[config.mk]
export PLATFORM = asap7
export DESIGN_NAME = sram_mem_controller
export DESIGN_NICKNAME = d
export VERILOG_FILES = /design/src/rtl/sram_mem_controller.sv
export SDC_FILE = /design/constraint.sdc
export NUM_CORES = 1
export LEC_CHECK = 0
export BUFFER_PORTS_ARGS = -buffer_cell BUFx4_ASAP7_75t_R
export CAP_MARGIN = 20
export CORE_ASPECT_RATIO = 0.8
export CORE_UTILIZATION = 55
export CORNER = BC
export DETAILED_ROUTE_END_ITERATION = 8
export MAX_ROUTING_LAYER = M5
export PLACE_DENSITY = 0.81
export SLEW_MARGIN = 20
export SYNTH_ARGS = -nofsm -noshare
export SYNTH_HDL_FRONTEND = slang
export SYNTH_SLANG_ARGS = --single-unit
export TNS_END_PERCENT = 1
[constraint.sdc]
# times in ps, capacitances in fF
create_clock -name clk -period 500 [get_ports clk]
set_input_delay 25 -clock clk [delete_from_list [all_inputs] [get_ports clk]]
set_output_delay 25 -clock clk [all_outputs]
set_load 1 [all_outputs]
[src/rtl/sram_mem_controller.sv]
// MEM-stage controller: 32-bit LDR/STR as two half-word phases on a 16-bit SRAM.
// Optional last-read-hit bypass enabled by defining SRAM_LAST_READ_HIT_EN.
module sram_mem_controller #(
  parameter logic [31:0] ADDR_BASE     = 32'd1024,
  parameter int unsigned SRAM_AW       = 18,
  parameter int unsigned ACCESS_CYCLES = 2
) (
  input  logic               clk,
  input  logic               rst,
  input  logic               mem_r_en,
  input  logic               mem_w_en,
  input  logic [31:0]        alu_res,
  input  logic [31:0]        st_val,
  output logic               ready,
  output logic [31:0]        read_data,
  output logic [SRAM_AW-1:0] sram_addr,
  output logic [15:0]        sram_dq_o,
  input  logic [15:0]        sram_dq_i,
  output logic               sram_dq_oe,
  output logic               sram_we_n
);

  localparam int unsigned WI_W  = SRAM_AW - 1;
  localparam int unsigned CNT_W = $clog2(ACCESS_CYCLES);
  localparam logic [CNT_W-1:0] CNT_LAST = CNT_W'(ACCESS_CYCLES - 1);

  typedef enum logic [1:0] {IDLE, LOW, HIGH, DONE} state_t;

  state_t           state, state_d;
  logic [CNT_W-1:0] cnt, cnt_d;
  logic             is_store;
  logic [WI_W-1:0]  widx_q;
  logic [31:0]      st_q;
  logic [15:0]      rd_lo;

  logic             req;
  logic             hit;
  logic [WI_W-1:0]  widx;
  logic             nx_store;
  logic [WI_W-1:0]  nx_widx;
  logic [31:0]      nx_st;
  logic             rd_lo_end;
  logic             rd_hi_end;

  // Word index of the incoming address; wraps modulo the SRAM size.
  assign widx = WI_W'((alu_res - ADDR_BASE) >> 2);
  assign req  = mem_r_en | mem_w_en;

  assign rd_lo_end = (state == LOW)  && (cnt == CNT_LAST) && !is_store;
  assign rd_hi_end = (state == HIGH) && (cnt == CNT_LAST) && !is_store;

`ifdef SRAM_LAST_READ_HIT_EN
  logic            tag_valid;
  logic [WI_W-1:0] tag;

  assign hit = mem_r_en && !mem_w_en && tag_valid && (tag == widx);

  // One-entry tag of the last completed load; a store to that word invalidates it.
  always_ff @(posedge clk or negedge rst) begin
    if (!rst) begin
      tag_valid <= 1'b0;
      tag       <= '0;
    end else if (rd_hi_end) begin
      tag_valid <= 1'b1;
      tag       <= widx_q;
    end else if ((state == IDLE) && mem_w_en && (widx == tag)) begin
      tag_valid <= 1'b0;
    end
  end
`else
  assign hit = 1'b0;
`endif

  assign ready = (state == DONE) || ((state == IDLE) && !req);

  // Next state / counter, plus the request view seen by the next cycle's bus outputs.
  always_comb begin
    state_d  = state;
    cnt_d    = cnt;
    nx_store = is_store;
    nx_widx  = widx_q;
    nx_st    = st_q;
    case (state)
      IDLE: begin
        nx_store = mem_w_en;
        nx_widx  = widx;
        nx_st    = st_val;
        if (req) begin
          state_d = hit ? DONE : LOW;
          cnt_d   = '0;
        end
      end
      LOW: begin
        if (cnt == CNT_LAST) begin
          state_d = HIGH;
          cnt_d   = '0;
        end else begin
          cnt_d = cnt + CNT_W'(1);
        end
      end
      HIGH: begin
        if (cnt == CNT_LAST) begin
          state_d = DONE;
          cnt_d   = '0;
        end else begin
          cnt_d = cnt + CNT_W'(1);
        end
      end
      DONE:    state_d = IDLE;
      default: state_d = IDLE;
    endcase
  end

  // State, latched request and registered SRAM bus; first cycle of a phase is write setup.
  always_ff @(posedge clk or negedge rst) begin
    if (!rst) begin
      state      <= IDLE;
      cnt        <= '0;
      is_store   <= 1'b0;
      widx_q     <= '0;
      st_q       <= '0;
      rd_lo      <= '0;
      read_data  <= '0;
      sram_addr  <= '0;
      sram_dq_o  <= '0;
      sram_dq_oe <= 1'b0;
      sram_we_n  <= 1'b1;
    end else begin
      state <= state_d;
      cnt   <= cnt_d;
      if ((state == IDLE) && req) begin
        is_store <= mem_w_en;
        widx_q   <= widx;
        st_q     <= st_val;
      end
      if (rd_lo_end) rd_lo <= sram_dq_i;
      if (rd_hi_end) read_data <= {sram_dq_i, rd_lo};
      case (state_d)
        LOW: begin
          sram_addr  <= {nx_widx, 1'b0};
          sram_dq_o  <= nx_st[15:0];
          sram_dq_oe <= nx_store;
          sram_we_n  <= !(nx_store && (cnt_d != '0));
        end
        HIGH: begin
          sram_addr  <= {nx_widx, 1'b1};
          sram_dq_o  <= nx_st[31:16];
          sram_dq_oe <= nx_store;
          sram_we_n  <= !(nx_store && (cnt_d != '0));
        end
        default: begin
          sram_addr  <= '0;
          sram_dq_o  <= '0;
          sram_dq_oe <= 1'b0;
          sram_we_n  <= 1'b1;
        end
      endcase
    end
  end

endmodule

[asap7_excerpts/config.mk]
# From asap7/config.mk (excerpt)
# The design's config.mk overrides what is set with ?=.
export DONT_USE_CELLS          = *x1p*_ASAP7* *xp*_ASAP7*
export DONT_USE_CELLS          += SDF* ICG*
export PLACE_DENSITY ?= 0.60
export MIN_ROUTING_LAYER       ?= M2
export MIN_CLK_ROUTING_LAYER   ?= M4
export MAX_ROUTING_LAYER       ?= M7
[asap7_excerpts/tech.lef]
# From asap7/lef/asap7_tech_1x_201209.lef (excerpt)
LAYER M1
  TYPE ROUTING ;
  DIRECTION VERTICAL ;
  PITCH 0.036 ;
  WIDTH 0.018 ;
END M1
LAYER M2
  TYPE ROUTING ;
  DIRECTION HORIZONTAL ;
  WIDTH 0.018 ;
  PITCH 0.045 0.036 ;
END M2
LAYER M3
  TYPE ROUTING ;
  DIRECTION VERTICAL ;
  PITCH 0.036 ;
  WIDTH 0.018 ;
END M3
LAYER M4
  TYPE ROUTING ;
  DIRECTION HORIZONTAL ;
  PITCH 0.048 ;
  WIDTH 0.024 ;
END M4
LAYER M5
  TYPE ROUTING ;
  DIRECTION VERTICAL ;
  PITCH 0.048 ;
  WIDTH 0.024 ;
END M5
LAYER M6
  TYPE ROUTING ;
  DIRECTION HORIZONTAL ;
  PITCH 0.064 ;
  WIDTH 0.032 ;
END M6
LAYER M7
  TYPE ROUTING ;
  DIRECTION VERTICAL ;
  PITCH 0.064 ;
  WIDTH 0.032 ;
  TYPE ROUTING ;
  DIRECTION VERTICAL ;
END M7
# From asap7/lef/asap7sc7p5t_28_R_1x_220121a.lef (excerpt)
SITE asap7sc7p5t
  CLASS CORE ;
  SIZE 0.054 BY 0.270 ;
END asap7sc7p5t
[asap7_excerpts/setRC.tcl]
# From asap7/setRC.tcl (excerpt)
# Resistance in kohm and capacitance in fF, per um of wire. Final timing uses extracted values instead.
set_layer_rc -layer M2 -resistance 4.62311E-02 -capacitance 1.84542E-01
set_layer_rc -layer M3 -resistance 3.63251E-02 -capacitance 1.53955E-01
set_layer_rc -layer M4 -resistance 2.03083E-02 -capacitance 1.89434E-01
set_layer_rc -layer M5 -resistance 1.93005E-02 -capacitance 1.71593E-01
set_layer_rc -layer M6 -resistance 1.18619E-02 -capacitance 1.76146E-01
set_layer_rc -layer M7 -resistance 1.25311E-02 -capacitance 1.47030E-01
set_wire_rc -signal -resistance 3.23151E-02 -capacitance 1.73323E-01
set_wire_rc -clock -resistance 5.13971E-02 -capacitance 1.44549E-01
[asap7_excerpts/cells.lib]
/* An excerpt, not the whole library; the values are those that the flow read. It holds, for a
   selection of cell families, the type with the most instances after synthesis (run 1). It also
   covers part of the worst setup path after layout (run 1). Some of that path's arcs have their
   delay table, with only the index points near the path's slews and loads. The other tables are
   samples, cut to their first index points. All files have the units and conditions of the first.
   Everything else is left out. */
/* asap7/lib/NLDM/asap7sc7p5t_AO_RVT_FF_nldm_211120.lib.gz */
library (asap7sc7p5t_AO_RVT_FF_nldm_211120) {
  delay_model : table_lookup;
  capacitive_load_unit (1,ff);
  leakage_power_unit : "1pW";
  time_unit : "1ps";
  voltage_unit : "1V";
  input_threshold_pct_fall : 50;
  input_threshold_pct_rise : 50;
  nom_temperature : 0;
  nom_voltage : 0.77;
  output_threshold_pct_fall : 50;
  output_threshold_pct_rise : 50;
  slew_lower_threshold_pct_fall : 10;
  slew_lower_threshold_pct_rise : 10;
  slew_upper_threshold_pct_fall : 90;
  slew_upper_threshold_pct_rise : 90;
  operating_conditions (PVT_0P77V_0C) {
    process : 1;
    temperature : 0;
    voltage : 0.77;
  }
  cell (AO21x1_ASAP7_75t_R) {
    area : 0.08748;
    leakage_power () {
      value : 82.0151;
    }
    pin (Y) {
      direction : output;
      function : "(A1 * A2) + (B)";
      max_capacitance : 46.08;
    }
    pin (A1) {
      direction : input;
      capacitance : 0.620008;
      rise_capacitance : 0.620008;
      fall_capacitance : 0.611597;
    }
    pin (A2) {
      direction : input;
      capacitance : 0.634173;
      rise_capacitance : 0.634173;
      fall_capacitance : 0.634001;
    }
    pin (B) {
      direction : input;
      capacitance : 0.634463;
      rise_capacitance : 0.626818;
      fall_capacitance : 0.634463;
    }
  }
}
/* asap7/lib/NLDM/asap7sc7p5t_INVBUF_RVT_FF_nldm_220122.lib.gz */
library (asap7sc7p5t_INVBUF_RVT_FF_nldm_211120) {
  lu_table_template (delay_template_7x7_x1) {
    variable_1 : input_net_transition;
    variable_2 : total_output_net_capacitance;
  }
  cell (BUFx4_ASAP7_75t_R) {
    area : 0.10206;
    pin (Y) {
      direction : output;
      function : "A";
      max_capacitance : 184.32;
      timing () {
        related_pin : "A";
        timing_sense : positive_unate;
        timing_type : combinational;
        cell_fall (delay_template_7x7_x1) {
          index_1 ("5, 10");
          index_2 ("2.88, 5.76, 11.52");
          values ( \
            "18.9473, 21.5124, 25.7711", \
            "20.4529, 23.065, 27.3391" \
          );
        }
      }
    }
    pin (A) {
      direction : input;
      capacitance : 0.581966;
      rise_capacitance : 0.581966;
      fall_capacitance : 0.581489;
    }
  }
  cell (INVx1_ASAP7_75t_R) {
    area : 0.04374;
    leakage_power () {
      value : 32.6162;
    }
    pin (Y) {
      direction : output;
      function : "!A";
      max_capacitance : 46.08;
    }
    pin (A) {
      direction : input;
      capacitance : 0.683716;
      rise_capacitance : 0.683678;
      fall_capacitance : 0.683716;
    }
  }
}
/* asap7/lib/NLDM/asap7sc7p5t_OA_RVT_FF_nldm_211120.lib.gz */
library (asap7sc7p5t_OA_RVT_FF_nldm_211120) {
  cell (OA21x2_ASAP7_75t_R) {
    area : 0.10206;
    leakage_power () {
      value : 118.393;
    }
    pin (Y) {
      direction : output;
      function : "(A1 * B) + (A2 * B)";
      max_capacitance : 92.16;
    }
    pin (A1) {
      direction : input;
      capacitance : 0.618357;
      rise_capacitance : 0.61012;
      fall_capacitance : 0.618357;
    }
    pin (A2) {
      direction : input;
      capacitance : 0.64849;
      rise_capacitance : 0.64849;
      fall_capacitance : 0.648421;
    }
    pin (B) {
      direction : input;
      capacitance : 0.636321;
      rise_capacitance : 0.636321;
      fall_capacitance : 0.629252;
    }
  }
}
/* asap7/lib/NLDM/asap7sc7p5t_SIMPLE_RVT_FF_nldm_211120.lib.gz */
library (asap7sc7p5t_SIMPLE_RVT_FF_nldm_250407) {
  lu_table_template (delay_template_7x7) {
    variable_1 : input_net_transition;
    variable_2 : total_output_net_capacitance;
  }
  power_lut_template (power_template_7x7) {
    variable_1 : input_transition_time;
    variable_2 : total_output_net_capacitance;
  }
  cell (AND2x2_ASAP7_75t_R) {
    area : 0.08748;
    pin (Y) {
      direction : output;
      function : "(A * B)";
      max_capacitance : 92.16;
      timing () {
        related_pin : "A";
        timing_sense : positive_unate;
        timing_type : combinational;
        cell_fall (delay_template_7x7) {
          index_1 ("40, 80, 160");
          index_2 ("1.44, 2.88");
          values ( \
            "25.0816, 27.4386", \
            "32.54, 35.0937", \
            "43.3031, 46.1448" \
          );
        }
      }
      timing () {
        related_pin : "B";
        timing_sense : positive_unate;
        timing_type : combinational;
        cell_rise (delay_template_7x7) {
          index_1 ("40, 80, 160");
          index_2 ("5.76, 11.52, 23.04, 46.08");
          values ( \
            "29.1523, 37.1895, 52.5519, 83.0027", \
            "33.8191, 41.8233, 57.2419, 87.7866", \
            "39.6322, 47.6557, 62.9111, 93.4601" \
          );
        }
      }
    }
    pin (A) {
      direction : input;
      capacitance : 0.565527;
      rise_capacitance : 0.565527;
      fall_capacitance : 0.554236;
    }
    pin (B) {
      direction : input;
      capacitance : 0.577011;
      rise_capacitance : 0.576139;
      fall_capacitance : 0.577011;
    }
  }
  cell (NAND2x1_ASAP7_75t_R) {
    area : 0.08748;
    cell_leakage_power : 73.0228;
    leakage_power () {
      value : 73.0228;
    }
    pin (Y) {
      direction : output;
      function : "(!A) + (!B)";
      max_capacitance : 46.08;
      internal_power () {
        related_pin : "B";
        rise_power (power_template_7x7) {
          index_1 ("5, 10, 20");
          index_2 ("0.72, 1.44, 2.88");
          values ( \
            "0.258992, 0.283162, 0.305277", \
            "0.236216, 0.257186, 0.281577", \
            "0.228164, 0.240709, 0.257539" \
          );
        }
      }
    }
    pin (A) {
      direction : input;
      capacitance : 1.07898;
      rise_capacitance : 1.07898;
      fall_capacitance : 1.04531;
    }
    pin (B) {
      direction : input;
      capacitance : 1.08055;
      rise_capacitance : 1.07894;
      fall_capacitance : 1.08055;
    }
  }
  cell (NAND2x2_ASAP7_75t_R) {
    area : 0.1458;
    pin (Y) {
      direction : output;
      function : "(!A) + (!B)";
      max_capacitance : 92.16;
      timing () {
        related_pin : "B";
        timing_sense : negative_unate;
        timing_type : combinational;
        cell_fall (delay_template_7x7) {
          index_1 ("40, 80, 160");
          index_2 ("23.04, 46.08, 92.16");
          values ( \
            "38.0818, 61.4642, 108.167", \
            "48.6971, 73.8867, 120.57", \
            "62.1803, 94.8745, 145.462" \
          );
        }
      }
    }
    pin (A) {
      direction : input;
      capacitance : 2.09909;
      rise_capacitance : 2.09909;
      fall_capacitance : 2.03619;
    }
    pin (B) {
      direction : input;
      capacitance : 2.22176;
      rise_capacitance : 2.21795;
      fall_capacitance : 2.22176;
    }
  }
}
/* asap7/lib/NLDM/asap7sc7p5t_SEQ_RVT_FF_nldm_220123.lib */
library (asap7sc7p5t_SEQ_RVT_FF_nldm_220123) {
  lu_table_template (delay_template_7x7) {
    variable_1 : input_net_transition;
    variable_2 : total_output_net_capacitance;
  }
  power_lut_template (passive_power_template_7x1) {
    variable_1 : input_transition_time;
  }
  cell (DFFASRHQNx1_ASAP7_75t_R) {
    area : 0.37908;
    leakage_power () {
      value : 190.671;
    }
    pin (QN) {
      direction : output;
      function : "IQN";
      max_capacitance : 46.08;
      timing () {
        related_pin : "CLK";
        timing_sense : non_unate;
        timing_type : rising_edge;
        cell_rise (delay_template_7x7) {
          index_1 ("10, 20");
          index_2 ("2.88, 5.76, 11.52");
          values ( \
            "47.8334, 57.5094, 74.0094", \
            "50.5411, 60.2201, 76.7139" \
          );
        }
      }
    }
    pin (CLK) {
      direction : input;
      capacitance : 0.503152;
      rise_capacitance : 0.503152;
      fall_capacitance : 0.502958;
      internal_power () {
        when : "(!D * !RESETN * !SETN * !QN)";
        rise_power (passive_power_template_7x1) {
          index_1 ("5, 10, 20");
          values ( \
            "0.3345, 0.32966, 0.324972" \
          );
        }
      }
    }
    pin (D) {
      direction : input;
      capacitance : 0.623429;
      rise_capacitance : 0.623429;
      fall_capacitance : 0.620511;
    }
    pin (RESETN) {
      direction : input;
      capacitance : 0.802909;
      rise_capacitance : 0.802909;
      fall_capacitance : 0.800303;
    }
    pin (SETN) {
      direction : input;
      capacitance : 1.16446;
      rise_capacitance : 1.16211;
      fall_capacitance : 1.16446;
    }
    ff (IQN,IQNN) {
      clear : "!SETN";
      clocked_on : "CLK";
      next_state : "!D";
      preset : "!RESETN";
    }
  }
}
# Yosys cells after proc, flatten, opt, wreduce, memory -nomap -nowiden

Index checks and enable logic that the tools add are counted.
W data, S select, Z words.

Add/subtract/negate cells: 2
Eq/ne operators: 5
Mux-type cells: 14
Bitwise logic cells: 1
Reductions and logical operators: 14

Operator list:

| operator                 | number |
|---|---|
| $pmux W18 S2             | 1 |
| $mux W32                 | 1 |
| $pmux W16 S2             | 1 |
| $sub A19 B11 Y19 const B | 1 |
| $mux W17                 | 1 |
| $pmux W2 S4              | 1 |
| $logic_and A1 B1 Y1      | 7 |
| $eq A2 B2 Y1 const B     | 3 |
| $mux W2                  | 3 |
| $mux W1                  | 5 |
| $eq A2 B1 Y1 const B     | 2 |
| $reduce_or A2 Y1         | 2 |
| $logic_not A1 Y1         | 3 |
| $logic_not A2 Y1         | 1 |
| $pmux W1 S2              | 1 |
| $add A1 B1 Y1 const B    | 1 |
| $logic_or A1 B1 Y1       | 1 |
| $or A1 B1 Y1             | 1 |

Bits in registers: 137
Bits of input ports: 84
Output and inout port bits: 69
Word-level logic and storage cells: 47

# Longest topological paths before layout

Gate-level depths: netlist (run 1).

Word-level depth: 6
Depth in mapped cells: 7
Depth with buffers taken out: 4

# Worst setup path after synthesis (run 1)

OpenSTA, ideal clock, no wires.

Path kind: reg2reg
From: reg cnt
To: reg read_data[10]
Library setup time: 14.6 ps
Arrival: 163.1 ps
Data required time: 485.4 ps
Slack: 322.3 ps
Cell stages (with the launch flop): 6
Path buffers: 2
Period minus slack after synthesis: 177.7 ps
Cells stage by stage: DFFASRHQNx1 > INVx1 > AND4x1 > BUFx3 > BUFx3 > OA21x2

Cells in the longest elaborated chain, start to end: 2

RTL lines:

| element                          | RTL line | RTL |
|---|---|---|
| start, declared                  | 30       | `logic [CNT_W-1:0] cnt, cnt_d;` |
| start signal, assigned           | 130      | `cnt <= cnt_d;` |
| $logic_and A1 B1 Y1 (2 in a row) | 50       | `assign rd_hi_end = (state == HIGH) && (cnt == CNT_LAST) && !is_store;` |
| end signal, assigned             | 137      | `if (rd_hi_end) read_data <= {sram_dq_i, rd_lo};` |
| end, declared                    | 15       | `output logic [31:0] read_data,` |

Every way passes these cells.
A chain may end at the register's enable or synchronous reset.

# Worst setup path after layout (run 1)

From: reg state[1]
To: out ready

Cells in the longest elaborated chain, start to end: 3
Elaborated cells between the ends (all ways): 4
Those cells by class: eq/ne (1); reduce/logical (3)

RTL lines:

| element                | RTL line | RTL |
|---|---|---|
| start, declared        | 29       | `state_t state, state_d;` |
| start signal, assigned | 129      | `state <= state_d;` |
| $logic_not A2 Y1       | 74       | `assign ready = (state == DONE) \|\| ((state == IDLE) && !req);` |
| $logic_and A1 B1 Y1    | 74       |  |
| $logic_or A1 B1 Y1 *   | 74       |  |
| end, declared          | 14       | `output logic ready,` |

Mark *: on every way between the ends. The rest lies on a longest branch, timed or not.

# Use of the excerpt's cells after synthesis (run 1)

Cells by type:

| library cell                  | number | total area (µm²) |
|---|---|---|
| DFFASRHQNx1                   | 137    | 51.934 |
| INVx1                         | 87     | 3.805 |
| NAND2x1                       | 77     | 6.736 |
| AO21x1                        | 62     | 5.424 |
| OA21x2                        | 42     | 4.287 |
| AND2x2                        | 23     | 2.012 |
| NAND2x2                       | 1      | 0.146 |
| types not in the excerpt (22) | 150    | 14.857 |
| all cells                     | 579    | 89.200 |

# Cell delays on the worst setup path of the routed design (run 1)

Extracted parasitics: loads include the wires, and delays are computed at the effective capacitance, not at the whole load.

Path kind: reg2out
Launch clock arrival: 60.3 ps

Arcs:

| library cell | pins      | edge in and out | input wire delay (ps) | input slew (ps) | fanout | load (fF) | arc delay (ps) |
|---|---|---|---|---|---|---|---|
| DFFASRHQNx1  | CLK -> QN | rise -> rise    | 0.0                   | 10.5            | 10     | 10.51     | 70.6 |
| AND2x2       | B -> Y    | rise -> rise    | 0.6                   | 74.3            | 20     | 20.42     | 51.8 |
| NAND2x2      | B -> Y    | rise -> fall    | 2.8                   | 69.2            | 35     | 33.81     | 54.2 |
| AND2x2       | A -> Y    | fall -> fall    | 3.5                   | 95.9            | 2      | 1.38      | 34.6 |
| BUFx4        | A -> Y    | fall -> fall    | 0.1                   | 9.9             | 1      | 1.78      | 19.4 |

Arrival: 298.0 ps
Data required time: 475.0 ps
Slack: 177.0 ps

==> results of run 1 <==
==> synth_stat cells, drive strengths merged (6+ instances only) <==
cell type / count / share of area, %
BUF: 33 / 3.4
AND3: 17 / 1.7
AO32: 16 / 2.1
XNOR2: 6 / 1.1
AND2: 23 / 2.3
NOR2: 25 / 2.5
OA21: 42 / 4.8
OA211: 16 / 2.1
NAND2: 78 / 7.7
DFFASRHQN: 137 / 58
AO21: 63 / 6.2
INV: 89 / 4.4
OR2: 18 / 1.8
==> power breakdown <==
part           total [uW]  leakage [uW]  switching [uW]  internal, uW
combinational         970        0.0388             424           546
sequential            838        0.0159             119           720
clock                 436       0.00487             160           276
total                2240        0.0596             703          1540
==> per-stage QoR <==
step	instance area, sq um	total power, uW	std cells	setup slack (ps)	utilization (%)
floorplan	95.15	1526	715	322.3	-
global placement	108.8	1769	903	241.6	69.18
detailed placement	108.8	1785	903	236.5	69.18
CTS	121.8	2241	1039	178.7	77.45
global route	122.7	2314	1052	166.5	78.05
finish	122.7	2245	1052	177.0	78.05
==> flip-flops by register name, summed over array words and instances (netlist names) <==
signal      count
is_store        1
state           2
sram_addr      18
rd_lo          16
st_q           32
sram_we_n       1
read_data      32
sram_dq_oe      1
widx_q         17
sram_dq_o      16
cnt             1
==> worst register-to-register path, stage by stage (launching register included) <==
cell and delay (ps):
DFFASRHQNx1 71, AND2x2 52, AND2x2 84, NOR2x1 47, AO21x1 20
==> cell type report <==
| type | instances | area (sq um) | area share (%) |
|---|---|---|---|
| inverter | 89 | 3.922 | 3.196 |
| multi-input combinational | 319 | 30.37 | 24.75 |
| clock inverter | 5 | 0.3645 | 0.2971 |
| timing repair buffer | 258 | 22.83 | 18.61 |
| tie | 137 | 5.992 | 4.884 |
| sequential | 137 | 51.93 | 42.32 |
| tap | 82 | 2.391 | 1.949 |
| clock buffer | 25 | 4.899 | 3.992 |
==> path summary, 6_finish.rpt <==
path / from / to / slack, ps / cells after the start
min in group clk: st_val[16] / st_q[16] / 2 / 4
max in group asynchronous: rst / read_data[29] / 332 / 4
min reg2reg: st_q[29] / sram_dq_o[13] / 45 / 2
max reg2reg: state[1] / widx_q[1] / 220 / 4
min: rst / read_data[23] / -3 / 3
max: state[1] / ready / 177 / 4
==> metal layers <==
layer,GRT usage [%],vias to the layer above,wire length [um]
M2,24.21,3620,649
M3,21.42,492,938
M7,-,-,0
M6,-,0,0
M4,4.434,82,223
M1,-,2467,-
M5,3.041,0,64
==> kinds of logic after synthesis <==
| group | count (synthesis) | share of synthesized area (%) |
|---|---|---|
| and+or+nand+nor | 170 | 16.84 |
| AOI/OAI and AO/OA | 142 | 15.87 |
| xor gates and xnor gates | 7 | 1.275 |
| buffers and inverters | 122 | 7.748 |
| DFF | 137 | 58.22 |
| other | 1 | 0.04904 |
==> results.json, run 1 <==
{
  "clk_latency_ps": 61,
  "grtUsageTotal_pct": 14.05,
  "finalCriticalPeriod_ps": 323.0,
  "core-area_sq_um": 157.2,
  "nFillCells": 683,
  "cts_tree": "built",
  "wirelength_mm": 1.876,
  "grt_max_degree": 87,
  "p_per_area_nw_per_um2": 18300,
  "finalHoldViolCount": 1,
  "hp-class": "primary input to asynchronous set/reset pin",
  "syn_area_sq_um": 89.20,
  "worst-slew-pin-transition_ps": 233.4,
  "die_x_um": 16.24,
  "cts-root-buf": "BUFx4",
  "cts.path.max_buffers": 2,
  "max-slew-margin-rel_pct": 27.06,
  "htreeDepth": 4,
  "drt_pass1_iterations": 4,
  "path_cells": "AND2x2 > NAND2x2 > AND2x2 > BUFx4",
  "cts_buffers": 17,
  "synth_area_per_cell_sq_um": 0.1541,
  "grt_remaining_overflow": 0,
  "ys_ff_latch": 137,
  "setup_viol": 0,
  "crit_arrival_ps": 298,
  "whs_ps": -2.612,
  "ant_nets": 0,
  "final_nets": 1043,
  "clk_pin_slew_worst_paths_ps": 12,
  "postCtsHoldBufs": 106,
  "slowest_stage": "DFFASRHQNx1",
  "violations": "negative hold slack",
  "async_flop_share_pct": 100.0,
  "viasPerCell": 6.332,
  "finalSetupTns_ps": 0,
  "yosysWarnings": 1,
  "grt_pass1_vias": 6336,
  "die_area_sq_um": 217.4,
  "vias": 6661,
  "cpMostUsedCell": "AND2x2",
  "synth-seq-area-share_pct": 58.22,
  "skew_ps": 3.736,
  "area_growth_pct": 37.56,
  "placement_rows": 41,
  "wire_per_inst_um": 1.783,
  "ir_drop_mv": 6.488,
  "synth_top_flop_cell": "DFFASRHQNx1",
  "routabilityCongestion": 0.6030,
  "synthDistinctLibCells": 29,
  "final_cell_mix": "BUFx4 (138), DFFASRHQNx1 (137), TIEHIx1 (137)",
  "clock_sinks": 137,
  "grt_pass1_wl_mm": 3.051,
  "drc_errors": 0,
  "crit_required_ps": 475,
  "initialDrtViolationCount": 209,
  "place.port_buffers": 137,
  "cts_setup_buffers": 0,
  "period_share_pct": 64.61,
  "cts_resized": 0,
  "synth_cells": 579,
  "slowest_delay_ps": 71,
  "drv_slew": 0,
  "drive_gt1_share_pct": 41.03,
  "critPathMaxFanout": 35,
  "start_util_pct": 56.74,
  "hpwl_mm": 1.201,
  "rsz0062_at_grt": "false",
  "final_common_cell": "BUFx4",
  "cp_num_buf_inv": 1,
  "ioPinCount": 153,
  "p_leak_uw": 0.05960,
  "cp_top_family": "simple AND/OR/NAND/NOR gates",
  "dieHeight_um": 13.39,
  "critical_path_class": "flop to primary output",
  "endpoint_kind": "primary output",
  "diodes": 0,
  "status": "finished, violations left",
  "fmax_mhz": 3096,
  "cap_violations": 0,
  "startpoint_type": "flop"
}
No activity file was read; power rests on OpenSTA's default activity.
==> run 2, diff against run 1 <==
--- a/config.mk
+++ b/config.mk
@@ -8,11 +8,11 @@
 export BUFFER_PORTS_ARGS = -buffer_cell BUFx4_ASAP7_75t_R
 export CAP_MARGIN = 20
 export CORE_ASPECT_RATIO = 0.8
-export CORE_UTILIZATION = 55
+export CORE_UTILIZATION = 50
 export CORNER = BC
 export DETAILED_ROUTE_END_ITERATION = 8
 export MAX_ROUTING_LAYER = M5
-export PLACE_DENSITY = 0.81
+export PLACE_DENSITY = 0.78
 export SLEW_MARGIN = 20
 export SYNTH_ARGS = -nofsm -noshare
 export SYNTH_HDL_FRONTEND = slang
==> constraint.sdc (replaced) <==
# times in ps, capacitances in fF
create_clock -name clk -period 280 [get_ports clk]
set_input_delay 14 -clock clk [delete_from_list [all_inputs] [get_ports clk]]
set_output_delay 14 -clock clk [all_outputs]
set_load 1 [all_outputs]
==> run 2 against run 1 <==
First-iteration DRC count down 18%. Combinational power up 98%. The run now ends clean. Critical endpoint unchanged. Clock skew down 0.68 ps. Final area up 5.3%. Highest routed layer unchanged. Register-to-register slack worse by 170 ps. Sequential cell count unchanged. Non-clock buffer count up 80. Count of clock-buffer cells in the layout down 1.
==> results.json, run 2 (synthesized netlist as in run 1, its figures left out) <==
{
  "final_nets": 1124,
  "start_util_pct": 51.55,
  "ir_drop_mv": 14.19,
  "worst-slew-pin-transition_ps": 193.4,
  "cts_buffers": 17,
  "pwr-share-comb_pct": 45.8,
  "drt_pass1_iterations": 4,
  "drive_gt1_share_pct": 45.58,
  "finalHoldViolCount": 0,
  "wire_per_inst_um": 1.783,
  "clock_sinks": 137,
  "nFillCells": 768,
  "skew_ps": 3.058,
  "p_per_area_nw_per_um2": 32460,
  "clk_latency_ps": 61,
  "hp-start": "st_val[15]",
  "placement_rows": 43,
  "grtUsageTotal_pct": 13.87,
  "whs_ps": 2.166,
  "swShare_pct": 31.84,
  "dieHeight_um": 13.95,
  "setup_viol": 0,
  "diodes": 0,
  "grt_pass1_vias": 6671,
  "hpwl_mm": 1.225,
  "final_cell_mix": "BUFx2 (190), BUFx4 (138), DFFASRHQNx1 (137), TIEHIx1 (137), INVx1 (87)",
  "hp-class": "primary input to flop",
  "crit_arrival_ps": 253,
  "multi_input_area_sq_um": 30.46,
  "grt_max_degree": 55,
  "initialDrtViolationCount": 172,
  "area_growth_pct": 44.87,
  "final_cells": 1139,
  "slowest_stage": "AND2x2",
  "htreeDepth": 4,
  "cts_resized": 0,
  "grt_pass1_wl_mm": 3.250,
  "status": "completed",
  "power.internal_uw": 2859,
  "cap_violations": 0,
  "die_x_um": 16.93,
  "endpoint_kind": "primary output",
  "vias": 7047,
  "slowest_delay_ps": 46,
  "p_seq_share_pct": 35.3,
  "p_leak_uw": 0.06394,
  "cts.path.max_buffers": 2,
  "wirelength_mm": 2.031,
  "ant_nets": 0,
  "path_cells": "BUFx3 > AND2x2 > NAND2x2 > AND2x2 > BUFx4",
  "rsz0062_at_grt": "false",
  "finalSetupTns_ps": 0,
  "finalPower_uw": 4194,
  "power_frac_clock_pct": 19.0,
  "drv_slew": 0,
  "p_switching_uw": 1335,
  "viasPerCell": 6.187,
  "largest_registers": "read_data x32, st_q x32, sram_addr x18",
  "drc_errors": 0,
  "seq_area_sq_um": 51.93,
  "period_share_pct": 95.44,
  "dpl.cell_count": 916,
  "grt_remaining_overflow": 0,
  "startpoint_type": "flop",
  "clk_pin_slew_worst_paths_ps": 11,
  "cpMostUsedCell": "AND2x2",
  "cts_tree": "built",
  "core-area_sq_um": 173.0,
  "pre_cts_ws_ps": 59.24,
  "critical_path_class": "flop to primary output",
  "place.port_buffers": 137,
  "finalCriticalPeriod_ps": 267.2,
  "fin_ws_ps": 12.77,
  "max-slew-margin-rel_pct": 39.55,
  "cts-root-buf": "BUFx4",
  "critPathLaunch": "state[1]",
  "critPathMaxFanout": 21,
  "fmax_mhz": 3742,
  "crit_required_ps": 266,
  "die_area_sq_um": 236.1,
  "ioPinCount": 153,
  "final_common_cell": "BUFx2",
  "r2r_start": "state[1]",
  "routabilityCongestion": 0.5971
}
run 2: critical path: cells and delay by family, from the launching register on:
family	cells	cell delay, ps
buffers and inverters	2	41
DFF	1	39
and+or+nand+nor	3	107
run 2: area by class of cell:
| cell class | count | area share, % |
|---|---|---|
| Clock inverter | 8 | 0.5190 |
| Tie cell | 137 | 4.637 |
| Timing Repair Buffer | 338 | 22.42 |
| Inverter | 89 | 3.035 |
| Tap cell | 86 | 1.941 |
| Multi-Input combinational cell | 320 | 23.57 |
| Clock buffer | 24 | 3.689 |
| Sequential cell | 137 | 40.19 |
run 2: metrics by stage:
stage	cell area [sq um]	utilization [%]
floorplan	95.15	-
global placement	109.8	63.48
detailed placement	109.8	63.48
CTS	128.6	74.29
global route	129.2	74.68
finish	129.2	74.68
run 2: path summary, 6_finish.rpt:
path	cells after the start	endpoint	slack, ps
max reg2reg	7	widx_q[6]	51
max	5	ready	13
min	4	sram_dq_o[15]	2
max in group asynchronous	7	st_q[11]	165
min reg2reg	2	sram_dq_o[15]	46
min in group asynchronous	6	sram_we_n	16
run 2: routing by layer:
layer	GRT usage (%)	wire length (um)	up-vias	part of all wire, %
M3	21.58	1020	515	50
M5	3.272	85	0	4.2
M6	-	0	0	0
M7	-	0	-	0
M1	-	-	2632	-
M4	3.494	229	91	11
M2	24.03	696	3809	34
run 2: power by group through the flow:
stage                     Combinational [uW]  Sequential, uW  Clock [uW]
after floorplan                         1250            1470           0
after CTS                               1900            1480         798
after detailed placement                1700            1490           0
final                                   1920            1480         795
after global routing                    2000            1490         823
after global placement                  1670            1490           0
run 2: timing repair:
item | in CTS | in global routing
hold endpoints to repair | 189 | 8
gates cloned | 0 | 1
hold buffers | 182 | 8
setup buffers | 0 | 0
pin swaps | 1 | 1
endpoints found under the setup margin | 1 | 1
==> run 3, diff against run 2 <==
--- a/config.mk
+++ b/config.mk
@@ -8,11 +8,11 @@
 export BUFFER_PORTS_ARGS = -buffer_cell BUFx4_ASAP7_75t_R
 export CAP_MARGIN = 20
 export CORE_ASPECT_RATIO = 0.8
-export CORE_UTILIZATION = 50
+export CORE_UTILIZATION = 55
 export CORNER = BC
 export DETAILED_ROUTE_END_ITERATION = 8
 export MAX_ROUTING_LAYER = M5
-export PLACE_DENSITY = 0.78
+export PLACE_DENSITY = 0.81
 export SLEW_MARGIN = 20
 export SYNTH_ARGS = -nofsm -noshare
 export SYNTH_HDL_FRONTEND = slang
==> constraint.sdc (replaced) <==
# times in ps, capacitances in fF
create_clock -name clk -period 250 [get_ports clk]
set_input_delay 12.5 -clock clk [delete_from_list [all_inputs] [get_ports clk]]
set_output_delay 12.5 -clock clk [all_outputs]
set_load 1 [all_outputs]
==> run 3 against run 2 <==
Sequential cell count unchanged. Die area down 7.9%. Critical path type unchanged. Worst hold slack better by 0.11 ps. Final area up 0.45%. Setup slack better by 21 ps. Power up 12%. Core utilization up 7.9 points. Via count up 0.16%. Global-route usage up 1.4 points. Routed wire length up 0.98%.
==> results.json, run 3 (synthesized netlist as in run 1, its figures left out) <==
{
  "hpwl_mm": 1.214,
  "core-area_sq_um": 157.2,
  "clk_pin_slew_worst_paths_ps": 11,
  "cap_violations": 0,
  "start_util_pct": 56.74,
  "viasPerCell": 6.180,
  "status": "completed",
  "grtUsageTotal_pct": 15.25,
  "r2r_start": "state[1]",
  "finalHoldViolCount": 0,
  "grt_max_degree": 56,
  "wirelength_mm": 2.051,
  "wl_m2_um": 667,
  "setup_viol": 0,
  "cts_tree": "built",
  "drv_slew": 0,
  "worst-slew-pin-transition_ps": 209.3,
  "largest_registers": "read_data x32, st_q x32, sram_addr x18",
  "finalPower_uw": 4704,
  "diodes": 0,
  "initialDrtViolationCount": 202,
  "wire_per_inst_um": 1.796,
  "vias": 7058,
  "place.port_buffers": 137,
  "drc_errors": 0,
  "critPathMaxFanout": 16,
  "finalCriticalPeriod_ps": 216.7,
  "worstReg2RegEnd": "rd_lo[6]",
  "critical_path_class": "flop to primary output",
  "p_per_area_nw_per_um2": 36240,
  "die_area_sq_um": 217.4,
  "placement_rows": 41,
  "grt_remaining_overflow": 0,
  "grt_pass1_wl_mm": 3.299,
  "nFillCells": 594,
  "p_leak_uw": 0.06455,
  "ant_nets": 0,
  "final_common_cell": "BUFx2",
  "rsz0062_at_grt": "false",
  "cts.path.max_buffers": 2,
  "area_growth_pct": 45.52,
  "max-slew-margin-rel_pct": 34.60,
  "hp-class": "primary input to flop",
  "top_layer": "M5",
  "cts_buffers": 17,
  "route.m3.wl_mm": 1.052,
  "clock_sinks": 137,
  "final_cell_mix": "BUFx2 (199), BUFx4 (138), DFFASRHQNx1 (137), TIEHIx1 (137), INVx1 (87)",
  "htreeDepth": 4,
  "clk_latency_ps": 61,
  "endpoint_kind": "primary output",
  "final_nets": 1131,
  "r2r_slack_ps": 40,
  "crit_required_ps": 238,
  "dieHeight_um": 13.39,
  "crit_arrival_ps": 204,
  "fmax_mhz": 4614,
  "drive_gt1_share_pct": 46.04,
  "min_to": "st_q[21]",
  "grt_pass1_vias": 6820,
  "skew_ps": 3.395,
  "hp-start": "st_val[21]",
  "cts_resized": 0,
  "finalSetupTns_ps": 0,
  "ff2ff_path_depth": 7,
  "routabilityCongestion": 0.5930,
  "die_x_um": 16.24,
  "ir_drop_mv": 12.00,
  "period_share_pct": 86.68,
  "drt_pass1_iterations": 4,
  "cts-root-buf": "BUFx4",
  "route.m4.wl_um": 256,
  "ioPinCount": 153,
  "startpoint_type": "flop",
  "hold_depth": 5
}
==> run 3: worst max-delay path, stage by stage (launching register included) <==
cell	delay, ps
DFFASRHQNx1	42
AND2x2	27
NAND2x2	25
AND2x2	27
BUFx4	19
==> run 3: how the worst max path moves through the flow <==
stage / start / cells past startpoint / end / slack, ps
after floorplan: cnt / 5 / read_data[10] / 72
after global placement: state[0] / 5 / st_q[13] / 55
after detailed placement: state[0] / 5 / widx_q[2] / 53
after CTS: state[1] / 4 / ready / 32
after global routing: state[0] / 4 / ready / 23
final: state[1] / 4 / ready / 33
==> run 3: metrics by stage <==
step                util, %  worst slack (ps)  hold slack [ps]  std cells  area, sq um
floorplan                 -             72.27           -13.29        715        95.15
global placement      70.00             55.06            33.64        913        110.1
detailed placement    70.00             53.16            33.57        913        110.1
CTS                   82.01             31.91           0.1091       1130        128.9
global route          82.57             23.29           0.1633       1142        129.8
finish                82.57             33.29            2.281       1142        129.8
==> run 3: layout make-up <==
class	count	area, sq um	share of cell area, %
clock inverter	4	0.3353	0.2583
multi-input combinational	319	30.37	23.40
sequential	137	51.93	40.01
clock buffer	28	5.045	3.886
tap	82	2.391	1.842
tie	137	5.992	4.616
inverter	89	3.922	3.021
timing repair buffer	346	29.82	22.97
==> run 3: power by group <==
part           leakage [uW]  switching, uW  internal (uW)
sequential           0.0159            223           1440
clock               0.00488            325            552
combinational        0.0437            935           1230
total                0.0646           1480           3220
==> run 3: timing repair <==
item | CTS | global route
hold buffers | 184 | 12
endpoints found under the hold margin | 172 | 12
setup endpoints to repair | 1 | 0
setup buffers | 1 | 0
==> run 3: per-layer routing <==
metal / vias to the layer above / global-route usage, %
M4: 87 / 3.655
M5: 0 / 3.763
M2: 3753 / 26.16
M3: 573 / 23.88
M7: - / -
M6: 0 / -
M1: 2645 / -
